===== src/rtl/bgpu_pkg.sv =====
// Shared types for the result collector: writeback entry layout and iid helpers.
// Widths here match the default build of result_collector.
package bgpu_pkg;

  localparam int unsigned RcNumTags     = 8;
  localparam int unsigned RcRegWidth    = 32;
  localparam int unsigned RcWarpWidth   = 4;
  localparam int unsigned RcNumWarps    = 8;
  localparam int unsigned RcRegIdxWidth = 8;

  localparam int unsigned RcTagWidth  = $clog2(RcNumTags);
  localparam int unsigned RcWidWidth  = RcNumWarps > 1 ? $clog2(RcNumWarps) : 1;
  localparam int unsigned RcIidWidth  = RcTagWidth + RcWidWidth;
  localparam int unsigned RcDataWidth = RcRegWidth * RcWarpWidth;

  typedef logic [RcIidWidth-1:0]    iid_t;
  typedef logic [RcWidWidth-1:0]    wid_t;
  typedef logic [RcRegIdxWidth-1:0] reg_idx_t;
  typedef logic [RcWarpWidth-1:0]   act_mask_t;
  typedef logic [RcDataWidth-1:0]   warp_data_t;

  typedef struct packed {
    iid_t       iid;
    reg_idx_t   dst;
    act_mask_t  act_mask;
    warp_data_t data;
  } rc_entry_t;

  // The warp ID lives in the low bits of the instruction ID.
  function automatic wid_t get_wid(iid_t iid);
    return iid[RcWidWidth-1:0];
  endfunction

endpackage


===== src/rtl/rc_rr_arbiter.sv =====
// Round-robin arbiter with grant lock: a grant that is not acknowledged is held
// until it is, and the priority pointer advances past the winner on acknowledge.
module rc_rr_arbiter #(
  parameter  int unsigned NumReq   = 2,
  localparam int unsigned IdxWidth = NumReq > 1 ? $clog2(NumReq) : 1
) (
  input  logic                clk_i,
  input  logic                rst_i,
  input  logic [NumReq-1:0]   req_i,
  input  logic                ack_i,
  output logic [NumReq-1:0]   gnt_o,
  output logic [IdxWidth-1:0] idx_o,
  output logic                valid_o
);

  logic [IdxWidth-1:0] ptr_q, ptr_d;
  logic [IdxWidth-1:0] lock_idx_q, lock_idx_d;
  logic                lock_q, lock_d;
  logic [IdxWidth-1:0] rr_idx, cand;
  logic                rr_valid;

  // First requester at or after the pointer, with wrap.
  always_comb begin
    rr_idx   = '0;
    rr_valid = 1'b0;
    cand     = '0;
    for (int k = 0; k < int'(NumReq); k++) begin
      cand = IdxWidth'((int'(ptr_q) + k) % int'(NumReq));
      if (!rr_valid && req_i[cand]) begin
        rr_idx   = cand;
        rr_valid = 1'b1;
      end
    end
  end

  always_comb begin
    if (lock_q) begin
      idx_o   = lock_idx_q;
      valid_o = req_i[lock_idx_q];
    end else begin
      idx_o   = rr_idx;
      valid_o = rr_valid;
    end
    gnt_o = valid_o ? (NumReq'(1) << idx_o) : '0;
  end

  always_comb begin
    ptr_d      = ptr_q;
    lock_d     = 1'b0;
    lock_idx_d = lock_idx_q;
    if (valid_o && ack_i) begin
      ptr_d = (idx_o == IdxWidth'(NumReq - 1)) ? '0 : idx_o + 1'b1;
    end else if (valid_o) begin
      lock_d     = 1'b1;
      lock_idx_d = idx_o;
    end
  end

  always_ff @(posedge clk_i) begin
    if (rst_i) begin
      ptr_q      <= '0;
      lock_q     <= 1'b0;
      lock_idx_q <= '0;
    end else begin
      ptr_q      <= ptr_d;
      lock_q     <= lock_d;
      lock_idx_q <= lock_idx_d;
    end
  end

endmodule


===== src/rtl/result_collector.sv =====
// Arbitrates execution-unit results onto the register-file write port and pulses
// completion per retired entry. BGPU_RC_OUTPUT_REG_EN adds a one-entry output register.
module result_collector
  import bgpu_pkg::*;
#(
  parameter  int unsigned NumEus      = 2,
  parameter  int unsigned NumTags     = RcNumTags,
  parameter  int unsigned RegWidth    = RcRegWidth,
  parameter  int unsigned WarpWidth   = RcWarpWidth,
  parameter  int unsigned NumWarps    = RcNumWarps,
  parameter  int unsigned RegIdxWidth = RcRegIdxWidth,
  localparam int unsigned TagWidth    = $clog2(NumTags),
  localparam int unsigned WidWidth    = NumWarps > 1 ? $clog2(NumWarps) : 1,
  localparam int unsigned IidWidth    = TagWidth + WidWidth,
  localparam int unsigned DataWidth   = RegWidth * WarpWidth,
  localparam int unsigned IdxWidth    = NumEus > 1 ? $clog2(NumEus) : 1
) (
  input  logic                                clk_i,
  input  logic                                rst_i,
  input  logic [NumEus-1:0]                   eu_to_rc_valid_i,
  output logic [NumEus-1:0]                   rc_to_eu_ready_o,
  input  logic [NumEus-1:0][IidWidth-1:0]     eu_to_rc_tag_i,
  input  logic [NumEus-1:0][RegIdxWidth-1:0]  eu_to_rc_dst_i,
  input  logic [NumEus-1:0][WarpWidth-1:0]    eu_to_rc_act_mask_i,
  input  logic [NumEus-1:0][DataWidth-1:0]    eu_to_rc_data_i,
  output logic                                rc_to_rf_valid_o,
  input  logic                                rf_to_rc_ready_i,
  output logic [WidWidth-1:0]                 rc_to_rf_wid_o,
  output logic [RegIdxWidth-1:0]              rc_to_rf_dst_o,
  output logic [WarpWidth-1:0]                rc_to_rf_act_mask_o,
  output logic [DataWidth-1:0]                rc_to_rf_data_o,
  output logic                                rc_to_wb_valid_o,
  output logic [IidWidth-1:0]                 rc_to_wb_iid_o
);

  logic [NumEus-1:0]   arb_gnt;
  logic [IdxWidth-1:0] arb_idx;
  logic                arb_valid;
  logic                accept, present, retire;
  rc_entry_t           in_entry, out_entry;

  rc_rr_arbiter #(
    .NumReq (NumEus)
  ) u_arb (
    .clk_i   (clk_i),
    .rst_i   (rst_i),
    .req_i   (eu_to_rc_valid_i),
    .ack_i   (accept),
    .gnt_o   (arb_gnt),
    .idx_o   (arb_idx),
    .valid_o (arb_valid)
  );

  always_comb begin
    in_entry          = '0;
    in_entry.iid      = eu_to_rc_tag_i[arb_idx];
    in_entry.dst      = eu_to_rc_dst_i[arb_idx];
    in_entry.act_mask = eu_to_rc_act_mask_i[arb_idx];
    in_entry.data     = eu_to_rc_data_i[arb_idx];
  end

`ifdef BGPU_RC_OUTPUT_REG_EN
  rc_entry_t entry_q, entry_d;
  logic      full_q, full_d;

  assign present   = full_q && !rst_i;
  assign out_entry = entry_q;
  // Zero-mask entries retire without waiting for the register file.
  assign retire    = present && ((out_entry.act_mask == '0) || rf_to_rc_ready_i);
  assign accept    = arb_valid && !rst_i && (!full_q || retire);

  always_comb begin
    full_d  = full_q;
    entry_d = entry_q;
    if (accept) begin
      full_d  = 1'b1;
      entry_d = in_entry;
    end else if (retire) begin
      full_d = 1'b0;
    end
  end

  always_ff @(posedge clk_i) begin
    if (rst_i) begin
      full_q  <= 1'b0;
      entry_q <= '0;
    end else begin
      full_q  <= full_d;
      entry_q <= entry_d;
    end
  end
`else
  assign present   = arb_valid && !rst_i;
  assign out_entry = present ? in_entry : '0;
  assign retire    = present && ((out_entry.act_mask == '0) || rf_to_rc_ready_i);
  assign accept    = retire;
`endif

  assign rc_to_eu_ready_o    = accept ? arb_gnt : '0;
  assign rc_to_rf_valid_o    = present && (out_entry.act_mask != '0);
  assign rc_to_rf_wid_o      = get_wid(out_entry.iid);
  assign rc_to_rf_dst_o      = out_entry.dst;
  assign rc_to_rf_act_mask_o = out_entry.act_mask;
  assign rc_to_rf_data_o     = out_entry.data;
  assign rc_to_wb_valid_o    = retire;
  assign rc_to_wb_iid_o      = out_entry.iid;

endmodule

===== config.mk =====
export PLATFORM = ihp-sg13g2
export DESIGN_NAME = result_collector
export DESIGN_NICKNAME = d
export VERILOG_FILES = /design/src/rtl/bgpu_pkg.sv /design/src/rtl/rc_rr_arbiter.sv /design/src/rtl/result_collector.sv
export SDC_FILE = /design/constraint.sdc
export NUM_CORES = 1
export LEC_CHECK = 0
export CAP_MARGIN = 25
export CORE_AREA = 20 20 134 137
export DETAILED_ROUTE_END_ITERATION = 10
export DIE_AREA = 0 0 154 157
export DONT_BUFFER_PORTS = 1
export SYNTH_ARGS = -nofsm -noshare
export SYNTH_HDL_FRONTEND = slang
export SYNTH_SLANG_ARGS = --single-unit

===== constraint.sdc =====
create_clock -name clk_i -period 1.35 [get_ports clk_i]
set_input_delay 0.27 -clock clk_i [delete_from_list [all_inputs] [get_ports clk_i]]
set_output_delay 0.27 -clock clk_i [all_outputs]
set_load 0.01 [all_outputs]

==> impl_metrics.env, run 1 <==
export IMPL_status="finished with violations"
export IMPL_via_count=4720
export IMPL_yosysSeqAreaShare_pct=2.778
export IMPL_ir_drop_v=0.004561
export IMPL_synth_area_um2=5291
export IMPL_drt_iter0_drc=448
export IMPL_remaining_drc_errors=0
export IMPL_combPwrFrac_pct=89.0
export IMPL_instances_no_fill=659
export IMPL_antenna_found_initial=0
export IMPL_cts_tree="done"
export IMPL_period_share_pct=131.1
export IMPL_multi_input_area_um2=5057
export IMPL_synth_mux_area_fraction_pct=1.029
export IMPL_tightest_slew_ns=0.3026
export IMPL_fp_dieH_um=157
export IMPL_yosysMostFrequentCell="nand2_1"
export IMPL_post_synth_cell_area_avg_um2=10.02
export IMPL_slowest_delay_ns=0.19
export IMPL_wl_metal3_um=13140
export IMPL_finalCriticalPeriod_ns=1.770
export IMPL_netlist_area_leader_share_pct=40.05
export IMPL_drv_fanout=0
export IMPL_initial_core_util_pct=41.01
export IMPL_core_area_um2=12900
export IMPL_crit_type="flop to output port"
export IMPL_seqCellArea_um2=148.8
export IMPL_num_rows=30
export IMPL_antenna_cells=0
export IMPL_synth_common_cells="nand2_1, a21oi_2, a21oi_1"
export IMPL_grt_overflow=0
export IMPL_cp_max_fo=7
export IMPL_antenna_left=0
export IMPL_rsz0062_at_grt="yes"
export IMPL_routed_wl_um=31130
export IMPL_syn_inst=528
export IMPL_fin_tns_setup_ns=-36.60
export IMPL_min_path_cells=2
export IMPL_wl_metal4_um=3034
export IMPL_layout_nets=957
export IMPL_leakage_uw=0.3449
export IMPL_slew_viol_final=0
export IMPL_p_int_uw=1356
export IMPL_dr_pass1_iters=5
export IMPL_worstPathCellList="nand2b_2 > a21oi_2 > buf_8 > buf_16 > buf_16 > buf_16 > buf_16 > buf_16 > buf_16 > buf_16 > buf_16 > buf_8 > nand2_2 > a21oi_2"
export IMPL_dieArea_um2=24180
export IMPL_cts_max_level=1
export IMPL_crit_arrival_ns=1.50
export IMPL_cpMostUsedCell="buf_16"
export IMPL_synth_top_area_cell="nand2_1"
export IMPL_clockRootBuffer="buf_4"
export IMPL_grt_pass1_vias=4148
export IMPL_synth_comb_area_leader="simple AND/OR/NAND/NOR gates"
export IMPL_dp_hpwl_um=19830
export IMPL_swShare_pct=41.01
export IMPL_die_w_um=154
export IMPL_setup_violations=155
export IMPL_ioPinCount=450
export IMPL_finalHoldViolations=0
export IMPL_maxCapViolCount=0
export IMPL_path_clk_slew_ns=0.03
export IMPL_fin_util_pct=78.79
export IMPL_slowest_stage="dfrbpq_1"
export IMPL_fmaxAchievable_mhz=565.1
export IMPL_cp_required_ns=1.08
export IMPL_cts_buffer_depth=2
export IMPL_grt_max_degree=9
export IMPL_fill_cells=420
export IMPL_powerDensity_nw_per_um2=226.2
export IMPL_synth_warnings=1
export IMPL_port_buffers=0
export IMPL_grt_use_total_pct=13.90
export IMPL_cp_start_kind="flop"
export IMPL_worstSkewPairLatency_ns=0.16
export IMPL_worstHoldPathType="input port to flop"
export IMPL_clock_power_share_pct=5.3
export IMPL_p_seq_share_pct=5.8
export IMPL_synth_compound_area_share_pct=35.56
export IMPL_yosys_area_share_simple_pct=43.52
export IMPL_switchingPower_uw=943.0
export IMPL_area_growth_pct=92.11
export IMPL_avgRoutedWirePerCell_um=47.24
export IMPL_avgViaCountPerCell=7.162
export IMPL_end_kind="output port"
export IMPL_cts_hold_buffers=0
export IMPL_well_tap_count=0
export IMPL_numClockSinks=3
export IMPL_fin_skew_ns=0.0002525
export IMPL_slew_headroom_pct=87.93
export IMPL_ys_seq_elements=3
export IMPL_synthXorXnorAreaFrac_pct=0
export IMPL_yosysUniqueCellTypes=23
export IMPL_synthFlopType="dfrbpq_1"
export IMPL_grt_pass1_wl_um=36320
export IMPL_finalWeightedCongestion=0.7045
export IMPL_violations="setup timing"
export IMPL_whs_ns=0.2545
export IMPL_fin_ws_ns=-0.4197
export IMPL_metal2Wirelength_um=14920
export IMPL_drive_above_1_share_pct=63.88
export IMPL_synth_area_top_cells="nand2_1, a21oi_2, a21oi_1"
export IMPL_placed_cells=571
export IMPL_cts_buffers=3
export IMPL_r2r_cells=14
## metal layers
layer	vias to the layer above	part of all wire [%]	global-route usage, %
Metal1	1975	-	-
Metal2	2329	48	35.12
Metal3	414	42	20.96
Metal4	2	9.7	1.636
Metal5	-	0.12	0
## layout by cell type, fill, tap and decap left out
cell,instances
a21o_2,1
a21oi_1,1
a21oi_2,148
and2_1,1
and3_1,2
buf_1,47
buf_16,79
buf_2,19
buf_4,6
buf_8,31
dfrbpq_1,2
dfrbpq_2,1
inv_1,4
mux2_1,3
nand2_1,163
nand2_2,129
nand2b_2,1
nand3b_1,2
nor2_1,2
nor2_2,2
nor2b_1,1
nor2b_2,1
nor3_2,2
nor4_1,2
o21ai_1,3
or2_1,2
or2_2,1
tiehi,3
## cell families after synthesis
kind of cell / after synthesis
muxes: 3
buffers and inverters: 57
other: 1
DFF: 3
and+or+nand+nor: 311
AOI/OAI and AO/OA: 153
## flip-flops by register name, summed over array words and instances (netlist names)
register / count
u_arb.lock_idx_q: 1
u_arb.lock_q: 1
u_arb.ptr_q: 1
## power groups by stage
| stage | registers (uW) | logic [uW] | clock network, uW |
|---|---|---|---|
| CTS | 131 | 1540 | 120 |
| global placement | 131 | 949 | 0 |
| finish | 132 | 2050 | 121 |
| detailed placement | 131 | 975 | 0 |
| global route | 132 | 2120 | 129 |
| floorplan | 131 | 706 | 0 |
## worst max-delay path: cells and delay by family, from the launching register on
| family | cells | cell delay (ns) |
|---|---|---|
| AOI/OAI and AO/OA | 2 | 0.26 |
| buffers and inverters | 10 | 0.69 |
| DFF | 1 | 0.19 |
| and+or+nand+nor | 2 | 0.20 |
## path summary, 6_finish.rpt
path	startpoint	end	slack, ns
worst max-delay path	u_arb.ptr_q	rc_to_rf_data_o[67]	-0.42
worst min-delay path	rst_i	u_arb.ptr_q	0.25
worst max register to register	u_arb.ptr_q	u_arb.ptr_q	-0.19
worst min register to register	u_arb.ptr_q	u_arb.ptr_q	0.61
## cell type report
class / instances / area share, %
Clock buffer: 3 / 0.4284
Clock inverter: 1 / 0.05355
Inverter: 3 / 0.1607
Multi-Input combinational cell: 467 / 49.75
Sequential cell: 3 / 1.464
Tie cell: 3 / 0.2142
Timing Repair Buffer: 179 / 47.93
## per-stage QoR
stage / total power [uW] / worst slack [ns] / instance area, um2
after floorplan: 836.9 / 0.03152 / 5305
after global placement: 1080 / -0.5018 / 5841
after detailed placement: 1106 / -0.5763 / 5841
after CTS: 1793 / -0.3393 / 8439
after global routing: 2384 / -0.4493 / 10160
final: 2299 / -0.4197 / 10160
## timing repair
action	in CTS	in global routing
gates cloned	0	0
pin swaps	94	132
gates resized for setup	288	179
setup buffers	65	44
setup endpoints to repair	148	156
Power figures use the tool's default switching activity.
==> run 2, diff against run 1 <==
--- a/config.mk
+++ b/config.mk
@@ -6,10 +6,11 @@
 export NUM_CORES = 1
 export LEC_CHECK = 0
 export CAP_MARGIN = 25
-export CORE_AREA = 20 20 134 137
+export CORE_AREA = 20 20 136 139
 export DETAILED_ROUTE_END_ITERATION = 10
-export DIE_AREA = 0 0 154 157
+export DIE_AREA = 0 0 156 159
 export DONT_BUFFER_PORTS = 1
 export SYNTH_ARGS = -nofsm -noshare
 export SYNTH_HDL_FRONTEND = slang
+export SYNTH_HIERARCHICAL = 1
 export SYNTH_SLANG_ARGS = --single-unit
==> constraint.sdc (replaced) <==
create_clock -name clk_i -period 2.2 [get_ports clk_i]
set_input_delay 0.44 -clock clk_i [delete_from_list [all_inputs] [get_ports clk_i]]
set_output_delay 0.44 -clock clk_i [all_outputs]
set_load 0.01 [all_outputs]
==> impl_metrics.env, run 2 <==
export IMPL_status="completed"
export IMPL_remaining_drc_errors=0
export IMPL_cts_buffer_depth=2
export IMPL_initial_core_util_pct=36.90
export IMPL_cts_hold_buffers=0
export IMPL_worstSetupStartpoint="eu_to_rc_valid_i[1]"
export IMPL_port_buffers=0
export IMPL_yosysSeqAreaShare_pct=3.036
export IMPL_antenna_found_initial=0
export IMPL_dieArea_um2=24800
export IMPL_grt_overflow=0
export IMPL_finalWeightedCongestion=0.6754
export IMPL_slew_viol_final=0
export IMPL_avgViaCountPerCell=6.456
export IMPL_ys_seq_elements=3
export IMPL_wl_metal4_um=1011
export IMPL_ir_drop_v=0.002925
export IMPL_slew_headroom_pct=89.70
export IMPL_worstHoldPathType="flop to flop"
export IMPL_grt_use_total_pct=10.78
export IMPL_maxCapViolCount=0
export IMPL_ioPinCount=450
export IMPL_dp_hpwl_um=20340
export IMPL_routed_wl_um=22020
export IMPL_netlist_area_leader_share_pct=27.74
export IMPL_syn_inst=531
export IMPL_most_common_layout_cells="nand2_1, nand2b_1, a21oi_1, buf_1"
export IMPL_worstSkewPairLatency_ns=0.16
export IMPL_post_synth_cell_area_avg_um2=9.116
export IMPL_synth_top_area_cell="a21oi_1"
export IMPL_cpMostUsedCell="buf_1"
export IMPL_dr_pass1_iters=4
export IMPL_finalHoldViolations=0
export IMPL_worst_path_stages=11
export IMPL_metal2Wirelength_um=11070
export IMPL_yosysUniqueCellTypes=23
export IMPL_drt_iter0_drc=231
export IMPL_cts_tree="done"
export IMPL_grt_max_degree=9
export IMPL_leakage_uw=0.5158
export IMPL_fin_tns_setup_ns=0
export IMPL_fin_skew_ns=0.002396
export IMPL_power_uw=659.6
export IMPL_cp_start_kind="input port"
export IMPL_reg2reg_slack_ns=0.46
export IMPL_path_clk_slew_ns=0.03
export IMPL_rr_endpoint="u_arb/ptr_q"
export IMPL_fp_dieH_um=159
export IMPL_grt_pass1_wl_um=29340
export IMPL_avgRoutedWirePerCell_um=37.89
export IMPL_antenna_left=0
export IMPL_core_area_um2=13120
export IMPL_cts_max_level=1
export IMPL_layout_nets=879
export IMPL_whs_ns=0.3285
export IMPL_rr_startpoint="u_arb/lock_q"
export IMPL_crit_type="input port to output port"
export IMPL_synth_warnings=4
export IMPL_clockRootBuffer="buf_4"
export IMPL_wl_metal3_um=9934
export IMPL_antenna_cells=0
export IMPL_drv_fanout=0
export IMPL_synth_area_um2=4841
export IMPL_fmaxAchievable_mhz=498.4
export IMPL_synth_area_top_cells="a21oi_1, nand2b_1, nand2_1"
export IMPL_cp_num_buf_inv=6
export IMPL_cts_buffers=3
export IMPL_crit_end="rc_to_rf_data_o[62]"
export IMPL_cp_max_fo=8
export IMPL_crit_arrival_ns=1.57
export IMPL_slowest_delay_ns=0.15
export IMPL_setup_violations=0
export IMPL_powerDensity_nw_per_um2=129.2
export IMPL_finalCriticalPeriod_ns=2.007
export IMPL_r2r_cells=13
export IMPL_reg_top3="u_arb/lock_idx_q: 1 flops, u_arb/lock_q: 1 flops, u_arb/ptr_q: 1 flops"
export IMPL_well_tap_count=0
export IMPL_grt_pass1_vias=3246
export IMPL_numClockSinks=3
export IMPL_rsz0062_at_grt="no"
export IMPL_postCtsSetupBuffers=0
export IMPL_via_count=3751
export IMPL_end_kind="output port"
export IMPL_cts_resized=0
export IMPL_drive_above_1_share_pct=4.819
export IMPL_synth_common_cells="nand2_1, a21oi_1, nand2b_1"
export IMPL_cp_required_ns=1.76
export IMPL_final_common_cell="nand2_1"
export IMPL_yosysMostFrequentCell="nand2_1"
export IMPL_crit_family="buffers and inverters"
export IMPL_die_w_um=156
export IMPL_period_share_pct=91.21
export IMPL_worstPathCellList="nor2b_2 > o21ai_1 > nand2_1 > buf_8 > buf_8 > buf_1 > buf_1 > buf_1 > buf_1 > nand2_1 > a21oi_1"
export IMPL_fin_util_pct=38.92
export IMPL_tightest_slew_ns=0.2583
export IMPL_area_growth_pct=5.472
export IMPL_synthFlopType="dfrbpq_1"
export IMPL_num_rows=30
export IMPL_slowest_stage="buf_1"
## run 2: cell count changes after synthesis, moves of 3 or more
| cell | before | now |
|---|---|---|
| nand2b_1 | 1 | 148 |
| nand2_1 | 292 | 149 |
| a21oi_1 | 59 | 148 |
| a21oi_2 | 90 | 1 |
| buf_2 | 14 | 31 |
| buf_1 | 21 | 6 |
| buf_16 | 10 | 0 |
| buf_4 | 7 | 11 |
| buf_8 | 2 | 5 |
| mux2_1 | 3 | 0 |
| nor3_2 | 0 | 3 |
| or2_1 | 3 | 0 |
## run 2: cell type report
cell class                      instances  area [um2]
Timing Repair Buffer                   97       803.8
Clock inverter                          1       5.443
Inverter                                5       27.22
Tie cell                                3       21.77
Fill cell                             896        8012
Sequential cell                         3       147.0
Clock buffer                            3       43.55
Multi-Input combinational cell        469        4057
## run 2: through the flow
step,instance area (um2),std cells,worst slack [ns]
2_1_floorplan,4855,533,0.5179
3_3_place_gp,5028,573,0.3219
3_5_place_dp,5057,577,0.1896
4_1_cts,5106,581,0.1889
5_1_grt,5106,581,0.06997
6_report,5106,581,0.1934
## run 2: worst min path at each step
stage,startpoint,end,slack [ns],depth (start not counted)
after global placement,u_arb/lock_idx_q,u_arb/lock_idx_q,0.32,2
after floorplan,u_arb/lock_idx_q,u_arb/lock_idx_q,0.29,2
after detailed placement,u_arb/lock_idx_q,u_arb/lock_idx_q,0.32,2
final,u_arb/lock_idx_q,u_arb/lock_idx_q,0.33,2
after CTS,u_arb/lock_idx_q,u_arb/lock_idx_q,0.33,2
after global routing,rst_i,u_arb/ptr_q,0.33,1
## run 2: power breakdown
group | internal, uW | switching (uW)
Sequential | 78.7 | 3.33
Clock | 50.8 | 20.3
Combinational | 204 | 302
Total | 333 | 326
## run 2: layer usage
| metal | track usage, % | share of wire (%) |
|---|---|---|
| Metal2 | 27.93 | 50 |
| Metal3 | 16.38 | 45 |
| Metal4 | 0 | 4.6 |
| Metal5 | 0 | 0 |
## run 2: cell families after synthesis
kind of cell    share of synthesized area [%]
simple gates                            55.02
compound gates                          28.79
buf+inv                                 13.01
flops                                   3.036
other cells                            0.1499
## run 2: worst reg2reg max path: stages, from the launching register on
cell	delay, ns
dfrbpq_1	0.23
nor2b_2	0.10
o21ai_1	0.07
nand2_1	0.06
buf_8	0.10
buf_1	0.14
nand2b_1	0.09
nor4_2	0.14
nor3_2	0.09
nor2_1	0.16
buf_1	0.18
and2_1	0.11
a21o_1	0.10
a21oi_1	0.05
==> run 3, diff against run 2 <==
--- a/config.mk
+++ b/config.mk
@@ -6,11 +6,10 @@
 export NUM_CORES = 1
 export LEC_CHECK = 0
 export CAP_MARGIN = 25
-export CORE_AREA = 20 20 136 139
+export CORE_AREA = 20 20 134 137
 export DETAILED_ROUTE_END_ITERATION = 10
-export DIE_AREA = 0 0 156 159
+export DIE_AREA = 0 0 154 157
 export DONT_BUFFER_PORTS = 1
 export SYNTH_ARGS = -nofsm -noshare
 export SYNTH_HDL_FRONTEND = slang
-export SYNTH_HIERARCHICAL = 1
 export SYNTH_SLANG_ARGS = --single-unit
==> impl_metrics.env, run 3 (same netlist as run 1, synthesis figures left out) <==
export IMPL_crit_family="buffers and inverters"
export IMPL_slowest_delay_ns=0.16
export IMPL_clockRootBuffer="buf_4"
export IMPL_avgViaCountPerCell=6.602
export IMPL_rr_endpoint="u_arb.lock_q"
export IMPL_cts_tree="done"
export IMPL_ir_drop_v=0.001435
export IMPL_fill_cells=814
export IMPL_reg_top3="u_arb.lock_idx_q: 1 flops, u_arb.lock_q: 1 flops, u_arb.ptr_q: 1 flops"
export IMPL_core_area_um2=12900
export IMPL_slew_headroom_pct=88.26
export IMPL_layout_nets=853
export IMPL_die_w_um=154
export IMPL_worstSkewPairLatency_ns=0.15
export IMPL_rr_startpoint="u_arb.lock_q"
export IMPL_remaining_drc_errors=0
export IMPL_cts_buffers=3
export IMPL_period_share_pct=95.06
export IMPL_cp_num_buf_inv=10
export IMPL_drv_fanout=0
export IMPL_leakage_uw=0.4940
export IMPL_most_common_layout_cells="nand2_1, a21oi_2, a21oi_1, buf_1, buf_2"
export IMPL_fin_ws_ns=0.1088
export IMPL_crit_type="input port to output port"
export IMPL_grt_overflow=0
export IMPL_pre_cts_slack_ns=0.05324
export IMPL_dp_hpwl_um=19790
export IMPL_antenna_found_initial=0
export IMPL_numClockSinks=3
export IMPL_powerDensity_nw_per_um2=129.0
export IMPL_path_clk_slew_ns=0.03
export IMPL_status="completed"
export IMPL_worst_path_stages=14
export IMPL_area_growth_pct=6.276
export IMPL_seqCellArea_um2=147.0
export IMPL_cpMostUsedCell="buf_16"
export IMPL_ioPinCount=450
export IMPL_num_rows=30
export IMPL_grt_use_total_pct=11.00
export IMPL_initial_core_util_pct=41.01
export IMPL_cts_buffer_depth=2
export IMPL_end_kind="output port"
export IMPL_well_tap_count=0
export IMPL_r2r_cells=7
export IMPL_drive_above_1_share_pct=23.78
export IMPL_setup_violations=0
export IMPL_avgRoutedWirePerCell_um=38.43
export IMPL_finalHoldViolations=0
export IMPL_routed_wl_um=21330
export IMPL_grt_pass1_wl_um=29040
export IMPL_via_count=3664
export IMPL_fin_util_pct=43.59
export IMPL_instances_no_fill=555
export IMPL_cp_max_fo=8
export IMPL_antenna_left=0
export IMPL_worstPathCellList="nor2b_1 > a21oi_1 > buf_8 > buf_16 > buf_16 > buf_16 > buf_16 > buf_16 > buf_16 > buf_8 > buf_8 > buf_8 > nand2_1 > a21oi_2"
export IMPL_cts_max_level=1
export IMPL_fin_skew_ns=0.001254
export IMPL_port_buffers=0
export IMPL_placed_cells=551
export IMPL_final_common_cell="nand2_1"
export IMPL_maxCapViolCount=0
export IMPL_tightest_slew_ns=0.2944
export IMPL_crit_arrival_ns=1.65
export IMPL_fmaxAchievable_mhz=478.2
export IMPL_rsz0062_at_grt="yes"
export IMPL_fp_dieH_um=157
export IMPL_grt_pass1_vias=3438
export IMPL_worstHoldPathType="flop to flop"
export IMPL_finalWeightedCongestion=0.7023
export IMPL_multi_input_area_um2=4238
export IMPL_finalCriticalPeriod_ns=2.091
export IMPL_cp_required_ns=1.76
export IMPL_dr_pass1_iters=5
export IMPL_grt_max_degree=9
export IMPL_worstSetupStartpoint="eu_to_rc_valid_i[1]"
export IMPL_fin_tns_setup_ns=0
export IMPL_cp_start_kind="input port"
export IMPL_crit_end="rc_to_rf_data_o[80]"
export IMPL_cts_hold_buffers=0
export IMPL_reg2reg_slack_ns=0.87
export IMPL_slew_viol_final=0
export IMPL_antenna_cells=0
export IMPL_dieArea_um2=24180
export IMPL_drt_iter0_drc=247
export IMPL_slowest_stage="a21oi_1"
[run 3: cell types whose count changed in the layout (fill, tap and decap cells not counted), moves of 4 or more]
cell and change:
buf_1 -45, buf_8 +11, nand2b_1 -147, a21oi_1 -89, buf_16 +9, nand2_1 +143, a21oi_2 +89, buf_2 +7
buf_4 -4
[run 3: layout make-up]
class	instances	area share, %
Multi-Input combinational cell	467	75.38
Timing Repair Buffer	75	20.46
Sequential cell	3	2.614
Clock buffer	3	0.7744
Tie cell	3	0.3872
Inverter	3	0.2904
Clock inverter	1	0.09681
[run 3: worst min-delay path, stage by stage (launching register included)]
cell	delay [ns]
dfrbpq_1	0.18
inv_1	0.05
o21ai_1	0.05
and3_1	0.08
[run 3: where the power goes]
group / switching, uW / internal (uW)
Combinational: 352 / 223
Sequential: 1.35 / 78.6
Clock: 19.0 / 50.8
[run 3: worst min-delay path by stage]
stage,cells past startpoint,endpoint,slack (ns),startpoint
5_1_grt,3,u_arb.ptr_q,0.42,u_arb.ptr_q
4_1_cts,3,u_arb.ptr_q,0.39,u_arb.ptr_q
2_1_floorplan,3,u_arb.ptr_q,0.34,u_arb.ptr_q
3_3_place_gp,3,u_arb.ptr_q,0.36,u_arb.ptr_q
3_5_place_dp,3,u_arb.ptr_q,0.38,u_arb.ptr_q
6_report,3,u_arb.ptr_q,0.39,u_arb.ptr_q
[run 3: layer usage]
| metal | GRT usage, % | vias up | wire [um] |
|---|---|---|---|
| Metal1 | - | 1755 | - |
| Metal2 | 26.23 | 1767 | 9980 |
| Metal3 | 18.52 | 142 | 10430 |
| Metal4 | 0.2531 | 0 | 922 |
| Metal5 | 0 | - | 0 |
[run 3: stage by stage]
step | power, uW | cell area [um2] | hold WS [ns]
3_5_place_dp | 649.8 | 5565 | 0.3826
4_1_cts | 721.3 | 5614 | 0.3919
6_report | 725.2 | 5623 | 0.3928
5_1_grt | 777.3 | 5623 | 0.4243
3_3_place_gp | 634.4 | 5565 | 0.3644
2_1_floorplan | 513.6 | 5305 | 0.3395
[run 3: repair_timing]
item	CTS	global route
gates resized for setup	0	5
setup buffers	0	0
endpoints found under the setup margin	0	43
